`config.mk`:
```
export PLATFORM = asap7
export DESIGN_NAME = trigger_sequencer
export DESIGN_NICKNAME = d
export VERILOG_FILES = /design/src/rtl/glitch_pkg.sv /design/src/rtl/trigger_sync.sv /design/src/rtl/trigger_sequencer.sv
export SDC_FILE = /design/constraint.sdc
export NUM_CORES = 1
export LEC_CHECK = 0
export ABC_AREA = 1
export BUFFER_PORTS_ARGS = -buffer_cell BUFx2_ASAP7_75t_R
export CORE_ASPECT_RATIO = 1.5
export CORE_UTILIZATION = 60
export CORNER = WC
export CTS_CLUSTER_DIAMETER = 20
export DETAILED_ROUTE_END_ITERATION = 8
export PLACE_DENSITY = 0.81
export SETUP_SLACK_MARGIN = 30.0
export SLEW_MARGIN = 40
export SYNTH_ARGS = -nofsm -noshare
export SYNTH_HDL_FRONTEND = slang
export SYNTH_SLANG_ARGS = --single-unit
```
`constraint.sdc`:
```
# times in ps, capacitances in fF
create_clock -name clk -period 660 [get_ports clk]
set_input_delay 33 -clock clk [delete_from_list [all_inputs] [get_ports clk]]
set_output_delay 33 -clock clk [all_outputs]
set_load 2 [all_outputs]
```
`src/rtl/glitch_pkg.sv`:
```
// Shared types and constants for the glitch pulser trigger front-end.
package glitch_pkg;

    localparam int unsigned CFG_W         = 16;
    localparam int unsigned WAIT_W        = 24;
    localparam int unsigned SHOT_W        = 8;
    localparam int unsigned TIMEOUT_SHIFT = 8;

    typedef enum logic [2:0] {
        ST_IDLE      = 3'd0,
        ST_RESET     = 3'd1,
        ST_WAIT_TRIG = 3'd2,
        ST_FIRE      = 3'd3,
        ST_WAIT_DONE = 3'd4
    } seq_state_t;

    localparam logic [1:0] EDGE_RISE = 2'b00;
    localparam logic [1:0] EDGE_FALL = 2'b01;
    localparam logic [1:0] EDGE_ANY  = 2'b10;
    localparam logic [1:0] EDGE_NONE = 2'b11;

    // Configuration captured at arm time
    typedef struct packed {
        logic [1:0]       edge_sel;
        logic [CFG_W-1:0] timeout;
    } arm_cfg_t;

    // Qualify the synchronised edge against the selected edge mode.
    // A rise can only coincide with a high level and a fall with a low one,
    // so the level picks which detector applies for either-edge mode.
    function automatic logic edge_hit(input logic [1:0] sel, input logic rise,
                                      input logic fall, input logic level);
        logic hit;
        hit = 1'b0;
        case (sel)
            EDGE_RISE: hit = rise;
            EDGE_FALL: hit = fall;
            EDGE_ANY:  hit = level ? rise : fall;
            default:   hit = 1'b0;
        endcase
        return hit;
    endfunction

endpackage

```
`src/rtl/trigger_sync.sv`:
```
// Synchroniser chain and edge detector for the asynchronous external trigger.
module trigger_sync #(
    parameter int unsigned SYNC_STAGES = 2
) (
    input  logic clk,
    input  logic rst,
    input  logic trigger_i,
    output logic rise_o,
    output logic fall_o,
    output logic level_o
);

    logic [SYNC_STAGES-1:0] r_sync;
    logic                   r_prev;
    logic                   w_level;

    assign w_level = r_sync[SYNC_STAGES-1];

    // Flop chain plus previous-sample register, both running every cycle
    always_ff @(posedge clk) begin
        if (!rst) begin
            r_sync <= '0;
            r_prev <= 1'b0;
        end else begin
            r_sync <= {r_sync[SYNC_STAGES-2:0], trigger_i};
            r_prev <= w_level;
        end
    end

    assign rise_o  = w_level & ~r_prev;
    assign fall_o  = ~w_level & r_prev;
    assign level_o = w_level;

endmodule

```
`src/rtl/trigger_sequencer.sv`:
```
// Arm / optional target reset / trigger wait / fire sequencer for the glitch pulser.
module trigger_sequencer
    import glitch_pkg::*;
#(
    parameter int unsigned SYNC_STAGES = 2
) (
    input  logic              clk,
    input  logic              rst,
    input  logic              arm_i,
    input  logic              abort_i,
    input  logic [1:0]        edge_sel_i,
    input  logic              reset_en_i,
    input  logic [15:0]       reset_cycles_i,
    input  logic [15:0]       timeout_i,
    input  logic              trigger_i,
    input  logic              pulser_ready_i,
    output logic              pulse_en_o,
    output logic              target_reset_o,
    output logic              armed_o,
    output logic              busy_o,
    output logic              timeout_o,
    output logic [7:0]        shot_count_o
);

    seq_state_t          r_state;
    arm_cfg_t            r_cfg;
    logic [CFG_W-1:0]    r_rst_cnt;
    logic [WAIT_W-1:0]   r_wait_cnt;
    logic                r_done_first;
    logic                r_pulse_en;
    logic                r_target_reset;
    logic                r_armed;
    logic                r_busy;
    logic                r_timeout;
    logic [SHOT_W-1:0]   r_shot_count;

    logic                w_rise;
    logic                w_fall;
    logic                w_level;
    logic                w_hit;
    logic [WAIT_W-1:0]   w_wait_next;
    logic                w_timeout_en;
    logic                w_timeout_hit;

    trigger_sync #(
        .SYNC_STAGES (SYNC_STAGES)
    ) u_trigger_sync (
        .clk       (clk),
        .rst       (rst),
        .trigger_i (trigger_i),
        .rise_o    (w_rise),
        .fall_o    (w_fall),
        .level_o   (w_level)
    );

    // Edge qualification and timeout compare against the next wait count
    always_comb begin
        w_hit         = edge_hit(r_cfg.edge_sel, w_rise, w_fall, w_level);
        w_wait_next   = r_wait_cnt + WAIT_W'(1);
        w_timeout_en  = (r_cfg.timeout != '0);
        w_timeout_hit = w_timeout_en &&
                        (w_wait_next[WAIT_W-1:TIMEOUT_SHIFT] == r_cfg.timeout);
    end

    // Sequencer FSM with all status outputs registered alongside the state
    always_ff @(posedge clk) begin
        if (!rst) begin
            r_state        <= ST_IDLE;
            r_cfg          <= '0;
            r_rst_cnt      <= '0;
            r_wait_cnt     <= '0;
            r_done_first   <= 1'b0;
            r_pulse_en     <= 1'b0;
            r_target_reset <= 1'b0;
            r_armed        <= 1'b0;
            r_busy         <= 1'b0;
            r_timeout      <= 1'b0;
            r_shot_count   <= '0;
        end else if (abort_i) begin
            r_state        <= ST_IDLE;
            r_pulse_en     <= 1'b0;
            r_target_reset <= 1'b0;
            r_armed        <= 1'b0;
            r_busy         <= 1'b0;
        end else begin
            r_pulse_en <= 1'b0;
            case (r_state)
                ST_IDLE: begin
                    if (arm_i) begin
                        r_cfg.edge_sel <= edge_sel_i;
                        r_cfg.timeout  <= timeout_i;
                        r_timeout      <= 1'b0;
                        r_busy         <= 1'b1;
                        if (reset_en_i && (reset_cycles_i != '0)) begin
                            r_state        <= ST_RESET;
                            r_rst_cnt      <= reset_cycles_i;
                            r_target_reset <= 1'b1;
                        end else if (edge_sel_i == EDGE_NONE) begin
                            r_state <= ST_FIRE;
                        end else begin
                            r_state    <= ST_WAIT_TRIG;
                            r_wait_cnt <= '0;
                            r_armed    <= 1'b1;
                        end
                    end
                end
                ST_RESET: begin
                    if (r_rst_cnt == CFG_W'(1)) begin
                        r_target_reset <= 1'b0;
                        if (r_cfg.edge_sel == EDGE_NONE) begin
                            r_state <= ST_FIRE;
                        end else begin
                            r_state    <= ST_WAIT_TRIG;
                            r_wait_cnt <= '0;
                            r_armed    <= 1'b1;
                        end
                    end else begin
                        r_rst_cnt <= r_rst_cnt - CFG_W'(1);
                    end
                end
                ST_WAIT_TRIG: begin
                    if (w_hit) begin
                        r_state <= ST_FIRE;
                        r_armed <= 1'b0;
                    end else if (w_timeout_hit) begin
                        r_state   <= ST_IDLE;
                        r_armed   <= 1'b0;
                        r_busy    <= 1'b0;
                        r_timeout <= 1'b1;
                    end else if (w_timeout_en || (r_wait_cnt != '1)) begin
                        r_wait_cnt <= w_wait_next;
                    end
                end
                ST_FIRE: begin
                    if (pulser_ready_i) begin
                        r_state      <= ST_WAIT_DONE;
                        r_pulse_en   <= 1'b1;
                        r_done_first <= 1'b1;
                        r_shot_count <= r_shot_count + SHOT_W'(1);
                    end
                end
                ST_WAIT_DONE: begin
                    if (r_done_first) begin
                        r_done_first <= 1'b0;
                    end else if (pulser_ready_i) begin
                        r_state <= ST_IDLE;
                        r_busy  <= 1'b0;
                    end
                end
                default: begin
                    r_state        <= ST_IDLE;
                    r_armed        <= 1'b0;
                    r_busy         <= 1'b0;
                    r_target_reset <= 1'b0;
                end
            endcase
        end
    end

    assign pulse_en_o     = r_pulse_en;
    assign target_reset_o = r_target_reset;
    assign armed_o        = r_armed;
    assign busy_o         = r_busy;
    assign timeout_o      = r_timeout;
    assign shot_count_o   = r_shot_count;

endmodule

```
; ---- After elaboration in Yosys (flattened, before gate mapping)
; Cells that the tools add are included.
[op_classes]
addsub = 3
n_eq_ne = 26
muxes = 50
bitwise_logic = 10
n_reduce_logical = 26
[ops]
columns = cell, n
row1 = 2-to-1 mux 24 bit, 8
row2 = case mux 24 bit (3 select lines), 1
row3 = 2-to-1 mux 16 bit, 3
row4 = case mux 16 bit (2 select lines), 1
row5 = nonzero test 16 bit, 2
row6 = inequality test 2 bit (second input constant), 14
row7 = adder 24 x 1 -> 24 bit (second input constant), 1
row8 = inequality test 24 bit (second input constant), 1
row9 = 2-to-1 mux 1 bit, 22
row10 = 2-to-1 mux 3 bit, 7
row11 = == test 16 x 1 -> 1 bit (second input constant), 1
row12 = == test 16 bit, 1
row13 = subtractor 16 x 1 -> 16 bit (second input constant), 1
row14 = case mux 3 bit (5 select lines), 1
row15 = AND reduction 6 bit, 2
row16 = AND reduction 10 bit, 1
row17 = AND reduction 5 bit, 2
row18 = AND reduction 3 bit, 3
row19 = adder 8 x 1 -> 8 bit (second input constant), 1
row20 = NOT 1 bit, 8
row21 = case mux 1 bit (4 select lines), 2
row22 = AND reduction 7 bit, 1
row23 = == test 2 bit (second input constant), 3
row24 = == test 3 x 2 -> 1 bit (second input constant), 2
row25 = 17 further kinds, 26
[totals]
reg_bits = 78
in_bits = 41
out_inout_bits = 13
word_cells = 129

; ---- Logic depth before layout (Yosys ltp)
; Gate-level depths: netlist of the first run.
[depth]
ltp_word = 6
ltp_mapped = 16
mapped_depth_nobuf = 15

; ---- By module
; A second synthesis of the first run with hierarchy kept.
[hier_totals]
hier_cells = 760
area_unflattened_um2 = 87.932
[modules_own_cells]
columns = mod, instances, cells_per_inst, area_each_um2, seq_area_each_um2
row1 = trigger_sequencer, 1, 749, 86.386, 21.870
row2 = trigger_sync, 1, 11, 1.545, 0.875

; ---- Least setup slack after synthesis of the first run
; Ideal clock, no wire load.
[synth_timing]
path_kind = register to register
start = reg r_wait_cnt[0]
end = reg r_wait_cnt[15]
setup_time_ps = 29.9
arrival_time_ps = 606.3
t_required_ps = 630.1
path_slack_ps = 23.8
path_stages_with_launch = 16
path_buffers = 1
period_less_slack_ps = 636.2
cell_sequence = DFFHQNx1 > NOR2x2 > NAND2x2 > NOR2x2 > NAND2x2 > INVx2 > NAND2x1 > NAND2x1 > XOR2x2 > NAND2x1 > NOR3x1 > NAND3x1 > AOI21x1 > BUFx6f > OAI21x1 > AOI21x1
[synth_via]
elab_chain_cells = 5
elab_cells_between_ends = 12
classes_between = add/sub: 1 / eq/ne: 4 / mux: 4 / reduce/logical: 3
[synth_rtl]
columns = item, line
row1 = start: declaration, trigger_sequencer.sv:28  ; logic [WAIT_W-1:0] r_wait_cnt;
row2 = start signal: assignment, trigger_sequencer.sv:131  ; r_wait_cnt <= w_wait_next;
row3 = adder 24 x 1 -> 24 bit, trigger_sequencer.sv:59  ; w_wait_next = r_wait_cnt + WAIT_W'(1);
row4 = == test 16 bit or 2-to-1 mux 24 bit (tied branches), "trigger_sequencer.sv:62, trigger_sequencer.sv:130"
row5 = logical AND 1 bit or 2-to-1 mux 24 bit (tied branches), "trigger_sequencer.sv:61, trigger_sequencer.sv:125"
row6 = inequality test 2 bit (no source line) or 2-to-1 mux 24 bit (tied branches), n/a
row7 = AND reduction 10 bit (no source line) or case mux 24 bit (3 select lines) (tied branches), n/a
; Several ways; a longest one is shown, not always the timed one. The select of a mux whose other input is x is not followed.
; A chain may end at the register's enable or synchronous reset.

; ---- Final worst setup path of the first run
[layout_timing]
start = reg r_wait_cnt[10]
end = reg r_wait_cnt[5]
[layout_via]
elab_chain_cells = 5
elab_cells_between_ends = 8
classes_between = add/sub: 1 / eq/ne: 4 / reduce/logical: 3
[layout_rtl]
columns = item, line
row1 = adder 24 x 1 -> 24 bit, trigger_sequencer.sv:59
row2 = == test 16 bit, trigger_sequencer.sv:62  ; (w_wait_next[WAIT_W-1:TIMEOUT_SHIFT] == r_cfg.timeout);
row3 = logical AND 1 bit, trigger_sequencer.sv:61  ; w_timeout_hit = w_timeout_en &&
row4 = inequality test 2 bit (no source line), n/a
row5 = AND reduction 10 bit (no source line) (*), n/a
; Every way passes the cells marked *; elsewhere a longest branch is shown, timed or not.

==> out/metrics.yaml, run 1 <==
worst_slew_pin_slew_ps: 181.0
internal_power_uw: 197.1
worst_ep_required_time_ps: 730
slowest_stage: "DFFHQNx1"
tns_ps: 0
comb_power_share_pct: 26.0
syn_to_final_growth_pct: 13.58
synth_cell_type_count: 31
power_frac_seq_pct: 41.9
leakagePower_uw: 1.240
die_w_um: 11.99
finalHoldViolCount: 0
grt_pass1_vias: 6447
synth_seq_area_share_pct: 25.35
drt_iter0_markers: 119
grt_overflow: 0
grt_usage_pct: 11.26
clk_latency_ps: 98
gp_congestion: 0.6164
clk_pin_slew_ps: 41
place_area_um2: 94.68
finalWorstSetupSlack_ps: 25.25
final_nets: 913
num_rows: 55
hold_class: "input pin to register"
cts_inserted_buffers: 9
worstSetupStartpointType: "register"
finalSetupViolations: 0
syn_avg_cell_area_um2: 0.1132
slew_headroom_pct: 43.43
path_max_fanout: 24
die_area_um2: 203.5
diodes: 0
ios: 54
synthFlopType: "DFFHQNx1"
cts_tree: "built"
synth.top_cells.by_area: "DFFHQNx1, NAND2x1, NOR2x1"
min_period_over_period_pct: 96.17
m3_length_um: 1102
max-cap-violations: 0
critPathKind: "register to register"
grt_max_degree: 25
wl_m4_um: 150
netlist_instances: 793
ys_ff_latch: 78
ys_top_cells_by_count: "NAND2x1, INVx1, NOR2x1"
cp_cell_sequence: "NOR2x1 > NAND2x1 > NOR2x1 > NAND2x2 > XOR2x2 > XOR2x1 > NOR2x1 > NAND2x1 > NOR2x1 > NAND3x1 > AOI21x1 > BUFx10 > OAI21x1 > AOI21x1"
post-synth-top-area-cell: "DFFHQNx1"
swShare_pct: 31.44
ir_drop_mv: 1.739
routed_via_density: 6.824
path_delay_family: "simple AND/OR/NAND/NOR gates"
fmax_mhz: 1575
fin_crit_ps: 634.7
cts_root_buf: "BUFx4"
p_per_area_nw_per_um2: 2838
status: "complete, no violations"
cts_max_path_buffers: 2
grt_pass1_wl_um: 2991
place_ws_ps: 21.23
die_h_um: 16.98
switchingPower_uw: 90.95
htreeDepth: 3
clock-sinks: 78
final_antenna_net_count: 0
fin_worst_skew_ps: 8.952
stdcell_area_um2: 101.9
yosys_warnings: 1
yosysMostFrequentCell: "NAND2x1"
drive_gt1_share_pct: 30.22
start_util_pct: 60.82
drc: 0
async_flop_share_pct: 0
rsz0062_at_grt: "true"
total_power_uw: 289.3
synth_top_cell_area_share_pct: 25.35
wl_per_cell_um: 1.941
dp_hpwl_um: 1487
first_pass_iters: 4
routed_wl_um: 1916
fp.coreArea_um2: 147.6
clkPwrFrac_pct: 32.1
worst-path-buf-inv: 1
m2_length_um: 605
crit_path_max_incr_delay_ps: 111
cp-end-kind: "register"
hold_ws_ps: 4.798
synth.cell_area_um2: 89.74
maxSlewViolCount: 0
critPathMostFrequentCell: "NOR2x1"
via_count: 6735
synth_nets: 834
arrival_ps: 705
port_buffers: 53
==> power groups by stage <==
stage	combinational (µW)	clock (µW)	sequential [µW]
CTS	71.4	92.9	121
detailed placement	70.5	0	126
global placement	69.7	0	126
global route	78.4	96.6	122
finish	75.2	92.9	121
floorplan	63.7	0	125
==> per-layer routing <==
layer / part of all wire [%] / vias to the layer above / GRT usage [%]
M1: - / 2722 / -
M2: 32 / 3621 / 21.10
M3: 58 / 343 / 27.30
M4: 7.8 / 49 / 2.426
M5: 3.0 / 0 / 2.998
M6: 0 / 0 / 0
M7: 0 / - / 0
==> cell families after synthesis <==
kind of cell    Yosys count  synth area share [%]
buf+inv                 159                 9.911
flops                    78                 25.35
simple gates            346                 37.16
xor+xnor                 26                 4.695
compound gates          184                 22.89
==> state kept, by name (all words and copies together) (netlist names) <==
| signal | cells |
|---|---|
| r_state | 3 |
| shot_count_o | 8 |
| r_cfg | 18 |
| r_wait_cnt | 24 |
| busy_o | 1 |
| pulse_en_o | 1 |
| timeout_o | 1 |
| r_rst_cnt | 16 |
| u_trigger_sync.r_prev | 1 |
| armed_o | 1 |
| target_reset_o | 1 |
| u_trigger_sync.r_sync | 2 |
| r_done_first | 1 |
==> worst reg2reg max path, stage delays in order, from the launching register on <==
cell and delay, ps:
DFFHQNx1 111, NOR2x1 45, NAND2x1 37, NOR2x1 36, NAND2x2 41, XOR2x2 58
XOR2x1 47, NOR2x1 35, NAND2x1 20, NOR2x1 25, NAND3x1 22, AOI21x1 23
BUFx10 56, OAI21x1 36, AOI21x1 20
==> worst paths after layout <==
check,start,to,slack [ps],cells past startpoint
setup / recovery,r_wait_cnt[10]$_SDFFE_PN0P_,r_wait_cnt[5]$_SDFFE_PN0P_,25,14
hold / removal,reset_cycles_i[7],r_rst_cnt[7]$_SDFFE_PN0P_,5,4
setup reg to reg,r_wait_cnt[10]$_SDFFE_PN0P_,r_wait_cnt[5]$_SDFFE_PN0P_,25,14
hold reg to reg,u_trigger_sync.r_sync[0]$_SDFF_PN0_,u_trigger_sync.r_sync[1]$_SDFF_PN0_,80,1
==> cells in the final DEF (no fill, tap or decap), drive strengths merged, types with 24 or more instances in the layout <==
master and count:
OA211 29, OAI21 48, INV 109, XOR2 24
BUF 132, AND2 25, DFFHQN 78, AOI21 51
NOR2 110, AO21 28, NAND2 113, AND3 25
==> area by class of cell <==
class | instances | area, µm²
clock buffers | 11 | 1.793
clock inverters | 5 | 0.9185
fillers | 726 | 45.62
inverters | 106 | 4.709
multi-input cells | 556 | 58.86
flip-flops and latches | 78 | 22.74
well taps | 110 | 3.208
repair buffers | 121 | 9.696
==> timing repair <==
item,4_1_cts,5_1_grt
hold buffers,5,3
gates resized for setup,6,15
setup endpoints to repair,28,28
hold endpoints to repair,4,3
pin swaps,2,23
cloned,0,2
setup buffers,4,28
==> metrics by stage <==
step	instances	util, %
2_1_floorplan	793	-
3_3_place_gp	927	64.17
3_5_place_dp	927	64.17
4_1_cts	952	66.69
5_1_grt	987	69.08
6_report	987	69.08
(Power assumes the default switching activity.)
==> run 2: changes to the inputs <==
Settings changed: CORE_UTILIZATION 60 to 35, PLACE_DENSITY 0.81 to unset, RECOVER_POWER set to 25.
==> run 2 against run 1 <==
Effect of this change:
- die area increased by 60%
- largest power group unchanged
- total power about the same
- wire length increased by 4.4%
==> out/metrics.yaml, run 2 (synthesized netlist as in run 1, its figures left out) <==
cp-end-kind: "register"
critPathMostFrequentCell: "NAND2x1"
final_nets: 902
wl_m4_um: 83
final_common_cell: "BUFx2"
clk_pin_slew_ps: 37
dp_hpwl_um: 1578
fin_worst_skew_ps: 6.702
slowest_stage: "DFFHQNx1"
max-cap-violations: 0
maxSlewViolCount: 0
final_antenna_net_count: 0
via_count: 6496
p_per_area_nw_per_um2: 2859
leakagePower_uw: 1.202
cp_cell_sequence: "NOR2x1 > NAND2x2 > NOR2x1 > NAND2x1 > INVx1 > NAND2x1 > NAND2x1 > XOR2x2 > INVx1 > NOR3x1 > NAND3x1 > AOI21x1 > BUFx10 > OAI21x1 > AOI21x1"
r2r_setup_slack_ps: 48
worst_ep_required_time_ps: 733
crit_path_max_incr_delay_ps: 100
cts_inserted_buffers: 9
drc: 0
slew_headroom_pct: 47.41
clk_latency_ps: 98
port_buffers: 53
htreeDepth: 3
first_pass_iters: 4
clock-sinks: 78
fillers: 1310
diodes: 0
gp_congestion: 0.6047
cts_tree: "built"
fin_crit_ps: 612.1
rsz0062_at_grt: "true"
final_cell_mix: "BUFx2, INVx1, NOR2x1, NAND2x1, DFFHQNx1"
rr_worst_depth: 15
wl_per_cell_um: 1.984
place_area_um2: 95.98
worstSetupStartpointType: "register"
grt_pass1_wl_um: 3133
power_frac_seq_pct: 41.9
finalWorstSetupSlack_ps: 47.92
die_area_um2: 325.8
seq_area_um2: 22.74
grt_usage_pct: 7.665
finalSetupViolations: 0
crit_end: "r_wait_cnt[8]$_SDFFE_PN0P_"
finalHoldViolCount: 0
die_h_um: 21.61
clkPwrFrac_pct: 32.8
grt_overflow: 0
top_register: "r_wait_cnt"
switchingPower_uw: 84.87
m3_length_um: 1176
ios: 54
num_rows: 72
cts_root_buf: "BUFx4"
reg2reg_from: "r_wait_cnt[2]$_SDFFE_PN0P_"
hold_class: "input pin to register"
min_period_over_period_pct: 92.74
largest_register_ffs: 24
internal_power_uw: 203.5
routed_via_density: 6.444
drive_gt1_share_pct: 29.28
comb_power_share_pct: 25.2
post-route-util_pct: 40.04
cts_max_path_buffers: 2
path_max_fanout: 24
stdcell_area_um2: 101.3
syn_to_final_growth_pct: 12.87
routed_wl_um: 2000
fmax_mhz: 1634
largestRegisters: "r_wait_cnt (24), r_cfg (18), r_rst_cnt (16)"
swShare_pct: 29.31
start_util_pct: 35.47
fp.coreArea_um2: 253.0
m2_length_um: 677
arrival_ps: 685
tns_ps: 0
path_delay_family: "simple AND/OR/NAND/NOR gates"
place_ws_ps: 19.47
worst-path-buf-inv: 3
cp.depth: 15
multi_input_area_um2: 58.86
crit_start: "r_wait_cnt[2]$_SDFFE_PN0P_"
ir_drop_mv: 0.9308
grt_pass1_vias: 6392
die_w_um: 15.07
drt_iter0_markers: 72
grt_max_degree: 33
critPathKind: "register to register"
worst_slew_pin_slew_ps: 168.3
status: "complete, no violations"
regToRegEndpoint: "r_wait_cnt[8]$_SDFFE_PN0P_"
[run 2: cell types whose count changed in the layout (fill, tap and decap cells not counted), sizes merged]
cell	delta
BUF	-8
CKINVDC	-2
INV	-3
[run 2: power groups by stage]
| stage | registers [µW] | clock network [µW] | logic, µW |
|---|---|---|---|
| after CTS | 121 | 96.0 | 72.7 |
| after detailed placement | 126 | 0 | 71.7 |
| after global routing | 122 | 99.8 | 76.6 |
| after global placement | 126 | 0 | 71.3 |
| final | 121 | 95.1 | 73.0 |
| after floorplan | 125 | 0 | 63.7 |
[run 2: tightest hold or removal path, stage by stage]
cell,delay [ps]
BUFx2,25
NAND2x1,19
AOI21x1,16
OA21x2,35
[run 2: cell type report]
type / instances / share of cell area, %
Tap cell: 144 / 4.146
Inverter: 106 / 4.693
Timing Repair Buffer: 110 / 8.306
Sequential cell: 78 / 22.46
Clock buffer: 14 / 2.289
Multi-Input combinational cell: 556 / 58.11
[run 2: worst min path at each step]
| stage | slack (ps) | start | cells past startpoint | endpoint |
|---|---|---|---|---|
| floorplan | 43 | trigger_i | 1 | u_trigger_sync.r_sync[0]$_SDFF_PN0_ |
| global placement | 69 | trigger_i | 2 | u_trigger_sync.r_sync[0]$_SDFF_PN0_ |
| detailed placement | 69 | trigger_i | 2 | u_trigger_sync.r_sync[0]$_SDFF_PN0_ |
| CTS | 3 | reset_cycles_i[10] | 4 | r_rst_cnt[10]$_SDFFE_PN0P_ |
| global route | 2 | timeout_i[7] | 3 | r_cfg[7]$_SDFFE_PN0P_ |
| finish | 7 | reset_cycles_i[10] | 4 | r_rst_cnt[10]$_SDFFE_PN0P_ |
[run 2: repair_timing]
item,CTS,global route
pin swaps,1,12
hold buffers,8,1
setup endpoints to repair,28,28
endpoints found under the hold margin,8,1
setup buffers,5,14
resized for setup,3,11
[run 2: stage by stage]
step / hold WS, ps / total power, µW / std cells
floorplan: 42.63 / 188.6 / 793
CTS: 2.850 / 290.1 / 991
finish: 6.763 / 289.6 / 1008
detailed placement: 69.49 / 197.6 / 964
global placement: 69.28 / 197.2 / 962
global route: 1.665 / 298.1 / 1008
[run 2: layer usage]
| metal | share of wire [%] | vias up | GRT usage [%] |
|---|---|---|---|
| M2 | 34 | 3541 | 13.57 |
| M5 | 3.1 | 0 | 2.368 |
| M1 | - | 2699 | - |
| M3 | 59 | 196 | 18.86 |
| M7 | 0 | - | 0 |
| M4 | 4.2 | 60 | 1.759 |
| M6 | 0 | 0 | 0 |
==> run 3: changes to the inputs <==
Settings changed: ABC_AREA 1 to 0, SKIP_LAST_GASP set to 1.
==> run 3 against run 2 <==
Effect of this change:
- the flow now finishes with violations (setup timing)
- first-iteration DRC count rose by 6.9%
- final area is 18% lower
- worst setup slack lost 71 ps
- via count down 18%
- clock-buffer cell count is 2 lower
- utilization rose by 2.5 points
- non-clock buffer count grew 36
- critical endpoint is now r_wait_cnt[10]$_SDFFE_PN0P_
- largest cell class unchanged
==> out/metrics.yaml, run 3 <==
slowest_stage: "DFFHQNx1"
async_flop_share_pct: 0
regToRegEndpoint: "r_wait_cnt[10]$_SDFFE_PN0P_"
diodes: 0
crit_end: "r_wait_cnt[10]$_SDFFE_PN0P_"
via_count: 5296
r2r_setup_slack_ps: -23
slew_headroom_pct: 44.81
routed_wl_um: 1520
synth.top_cells.by_area: "DFFHQNx1, NAND2x1, AND3x1"
die_w_um: 13.53
synth.cell_area_um2: 69.82
first_pass_iters: 2
m2_length_um: 514
wl_per_cell_um: 1.888
m3_length_um: 888
synth_top_cell_area_share_pct: 32.57
switchingPower_uw: 85.48
worst_slew_pin_slew_ps: 176.6
ys_ff_latch: 78
syn_to_final_growth_pct: 19.11
ir_drop_mv: 1.010
power_frac_seq_pct: 43.0
fin_crit_ps: 682.9
cts_root_buf: "BUFx4"
hold_ws_ps: 7.780
port_buffers: 53
syn_avg_cell_area_um2: 0.1227
drive_gt1_share_pct: 45.51
fin_cells: 805
post-synth-top-area-cell: "DFFHQNx1"
ios: 54
violations: "setup timing"
grt_max_degree: 38
finalSetupViolations: 23
comb_power_share_pct: 27.4
max-cap-violations: 0
synth_cell_type_count: 40
ys_top_cells_by_count: "DFFHQNx1, INVx1, NAND2x1"
clock-sinks: 78
clk_latency_ps: 97
grt_usage_pct: 7.362
gp_congestion: 0.5527
internal_power_uw: 197.6
drc: 0
maxSlewViolCount: 0
synth_nets: 610
final_antenna_net_count: 0
htreeDepth: 3
synth_seq_area_share_pct: 32.57
dp_hpwl_um: 1165
cts_inserted_buffers: 9
post-route-util_pct: 42.51
start_util_pct: 35.69
min_period_over_period_pct: 103.5
synthFlopType: "DFFHQNx1"
leakagePower_uw: 1.066
yosysMostFrequentCell: "DFFHQNx1"
crit_start: "r_wait_cnt[0]$_SDFFE_PN0P_"
fmax_mhz: 1464
crit_path_max_incr_delay_ps: 88
status: "finished with violations"
largestRegisters: "r_wait_cnt (24), r_cfg (18), r_rst_cnt (16)"
worstSetupStartpointType: "register"
die_area_um2: 261.1
hold_class: "input pin to register"
grt_overflow: 0
top_register: "r_wait_cnt"
grt_pass1_vias: 5187
cp-end-kind: "register"
critPathKind: "register to register"
gr-usage-m3_pct: 17.88
cts_tree: "built"
final_common_cell: "BUFx2"
final_cell_mix: "BUFx2, DFFHQNx1, INVx1, NAND2x1, AND3x1"
wl_m4_um: 65
drt_iter0_markers: 77
grtUsagem2_pct: 13.21
finalWorstSetupSlack_ps: -22.90
routed_via_density: 6.579
final_nets: 715
arrival_ps: 757
yosys_warnings: 1
die_h_um: 19.30
top_usage_layer: "M3"
path_max_fanout: 10
dp_cells: 750
num_rows: 63
fp.coreArea_um2: 195.6
p_per_area_nw_per_um2: 3416
fin_worst_skew_ps: 9.036
use_m4_pct: 1.547
cp_cell_sequence: "OR3x2 > OR3x2 > OR4x1 > XNOR2x2 > XOR2x2 > AND5x1 > AND5x2 > OAI21x1 > BUFx6f > OR3x1 > OAI21x1"
netlist_instances: 569
grt_pass1_wl_um: 2447
finalHoldViolCount: 0
reg2reg_from: "r_wait_cnt[0]$_SDFFE_PN0P_"
clkPwrFrac_pct: 29.6
cts_max_path_buffers: 2
total_power_uw: 284.1
largest_register_ffs: 24
rsz0062_at_grt: "true"
swShare_pct: 30.09
worst_ep_required_time_ps: 734
rr_worst_depth: 11
clk_pin_slew_ps: 45
## run 3: cell count changes after synthesis, sizes merged, moves of 31 or more
cell	before	now
NOR2	110	16
NAND2	113	52
INV	106	52
AOI21	51	20
OAI21	48	17
## run 3: worst max-delay path, delay by kind of cell (launching register included)
family                    cells  cell delay, ps
and+or+nand+nor               6             381
xor gates and xnor gates      2              96
DFF                           1              88
AOI/OAI and AO/OA             2              48
buffers and inverters         1              43
## run 3: metal layers
layer  share of wire (%)  vias to the layer above
M1                     -                     2167
M2                    34                     2895
M3                    58                      191
M4                   4.3                       43
M5                   3.4                        0
M6                     0                        0
M7                     0                        -
## run 3: worst min-delay path by stage
stage | start | endpoint | cells after the start | slack, ps
after global routing | timeout_i[3] | r_cfg[3]$_SDFFE_PN0P_ | 3 | 0.08
after CTS | reset_cycles_i[14] | r_rst_cnt[14]$_SDFFE_PN0P_ | 4 | 1
after global placement | trigger_i | u_trigger_sync.r_sync[0]$_SDFF_PN0_ | 2 | 69
after floorplan | trigger_i | u_trigger_sync.r_sync[0]$_SDFF_PN0_ | 1 | 43
final | timeout_i[3] | r_cfg[3]$_SDFFE_PN0P_ | 3 | 8
after detailed placement | trigger_i | u_trigger_sync.r_sync[0]$_SDFF_PN0_ | 2 | 69
## run 3: what timing repair did
| item | 4_1_cts | 5_1_grt |
|---|---|---|
| cloned | 1 | 0 |
| gates resized for setup | 7 | 1 |
| hold buffers | 30 | 1 |
| pin swaps | 10 | 4 |
| setup buffers | 6 | 1 |
| endpoints found under the hold margin | 35 | 1 |
| endpoints found under the setup margin | 30 | 30 |
## run 3: through the flow
stage | area [µm²] | setup TNS (ps) | setup WS, ps
floorplan | 69.84 | -967.9 | -52.52
global placement | 77.32 | -162.5 | -13.81
detailed placement | 77.64 | -294.1 | -23.26
CTS | 82.96 | -236.8 | -21.42
global route | 83.16 | -694.8 | -38.50
finish | 83.16 | -250.6 | -22.90
## run 3: area by class of cell
type                            instances  area (µm²)
Tap cell                              126       3.674
Multi-Input combinational cell        387       41.13
Clock inverter                          4      0.4082
Clock buffer                           12       1.677
Timing Repair Buffer                  146       11.23
Inverter                               52       2.304
Fill cell                             988       112.5
Sequential cell                        78       22.74
## run 3: cell families after synthesis
logic type	share of synthesized area, %
xor gates and xnor gates	7.120
DFF	32.57
buffers and inverters	9.271
AOI/OAI and AO/OA	21.61
and+or+nand+nor	29.42
## run 3: power groups by stage
stage	clock network [µW]	logic [µW]	registers, µW
after floorplan	0	62.2	126
after global placement	0	71.1	127
final	84.0	77.9	122
after CTS	85.0	77.4	122
after global routing	88.0	81.5	122
after detailed placement	0	71.8	127
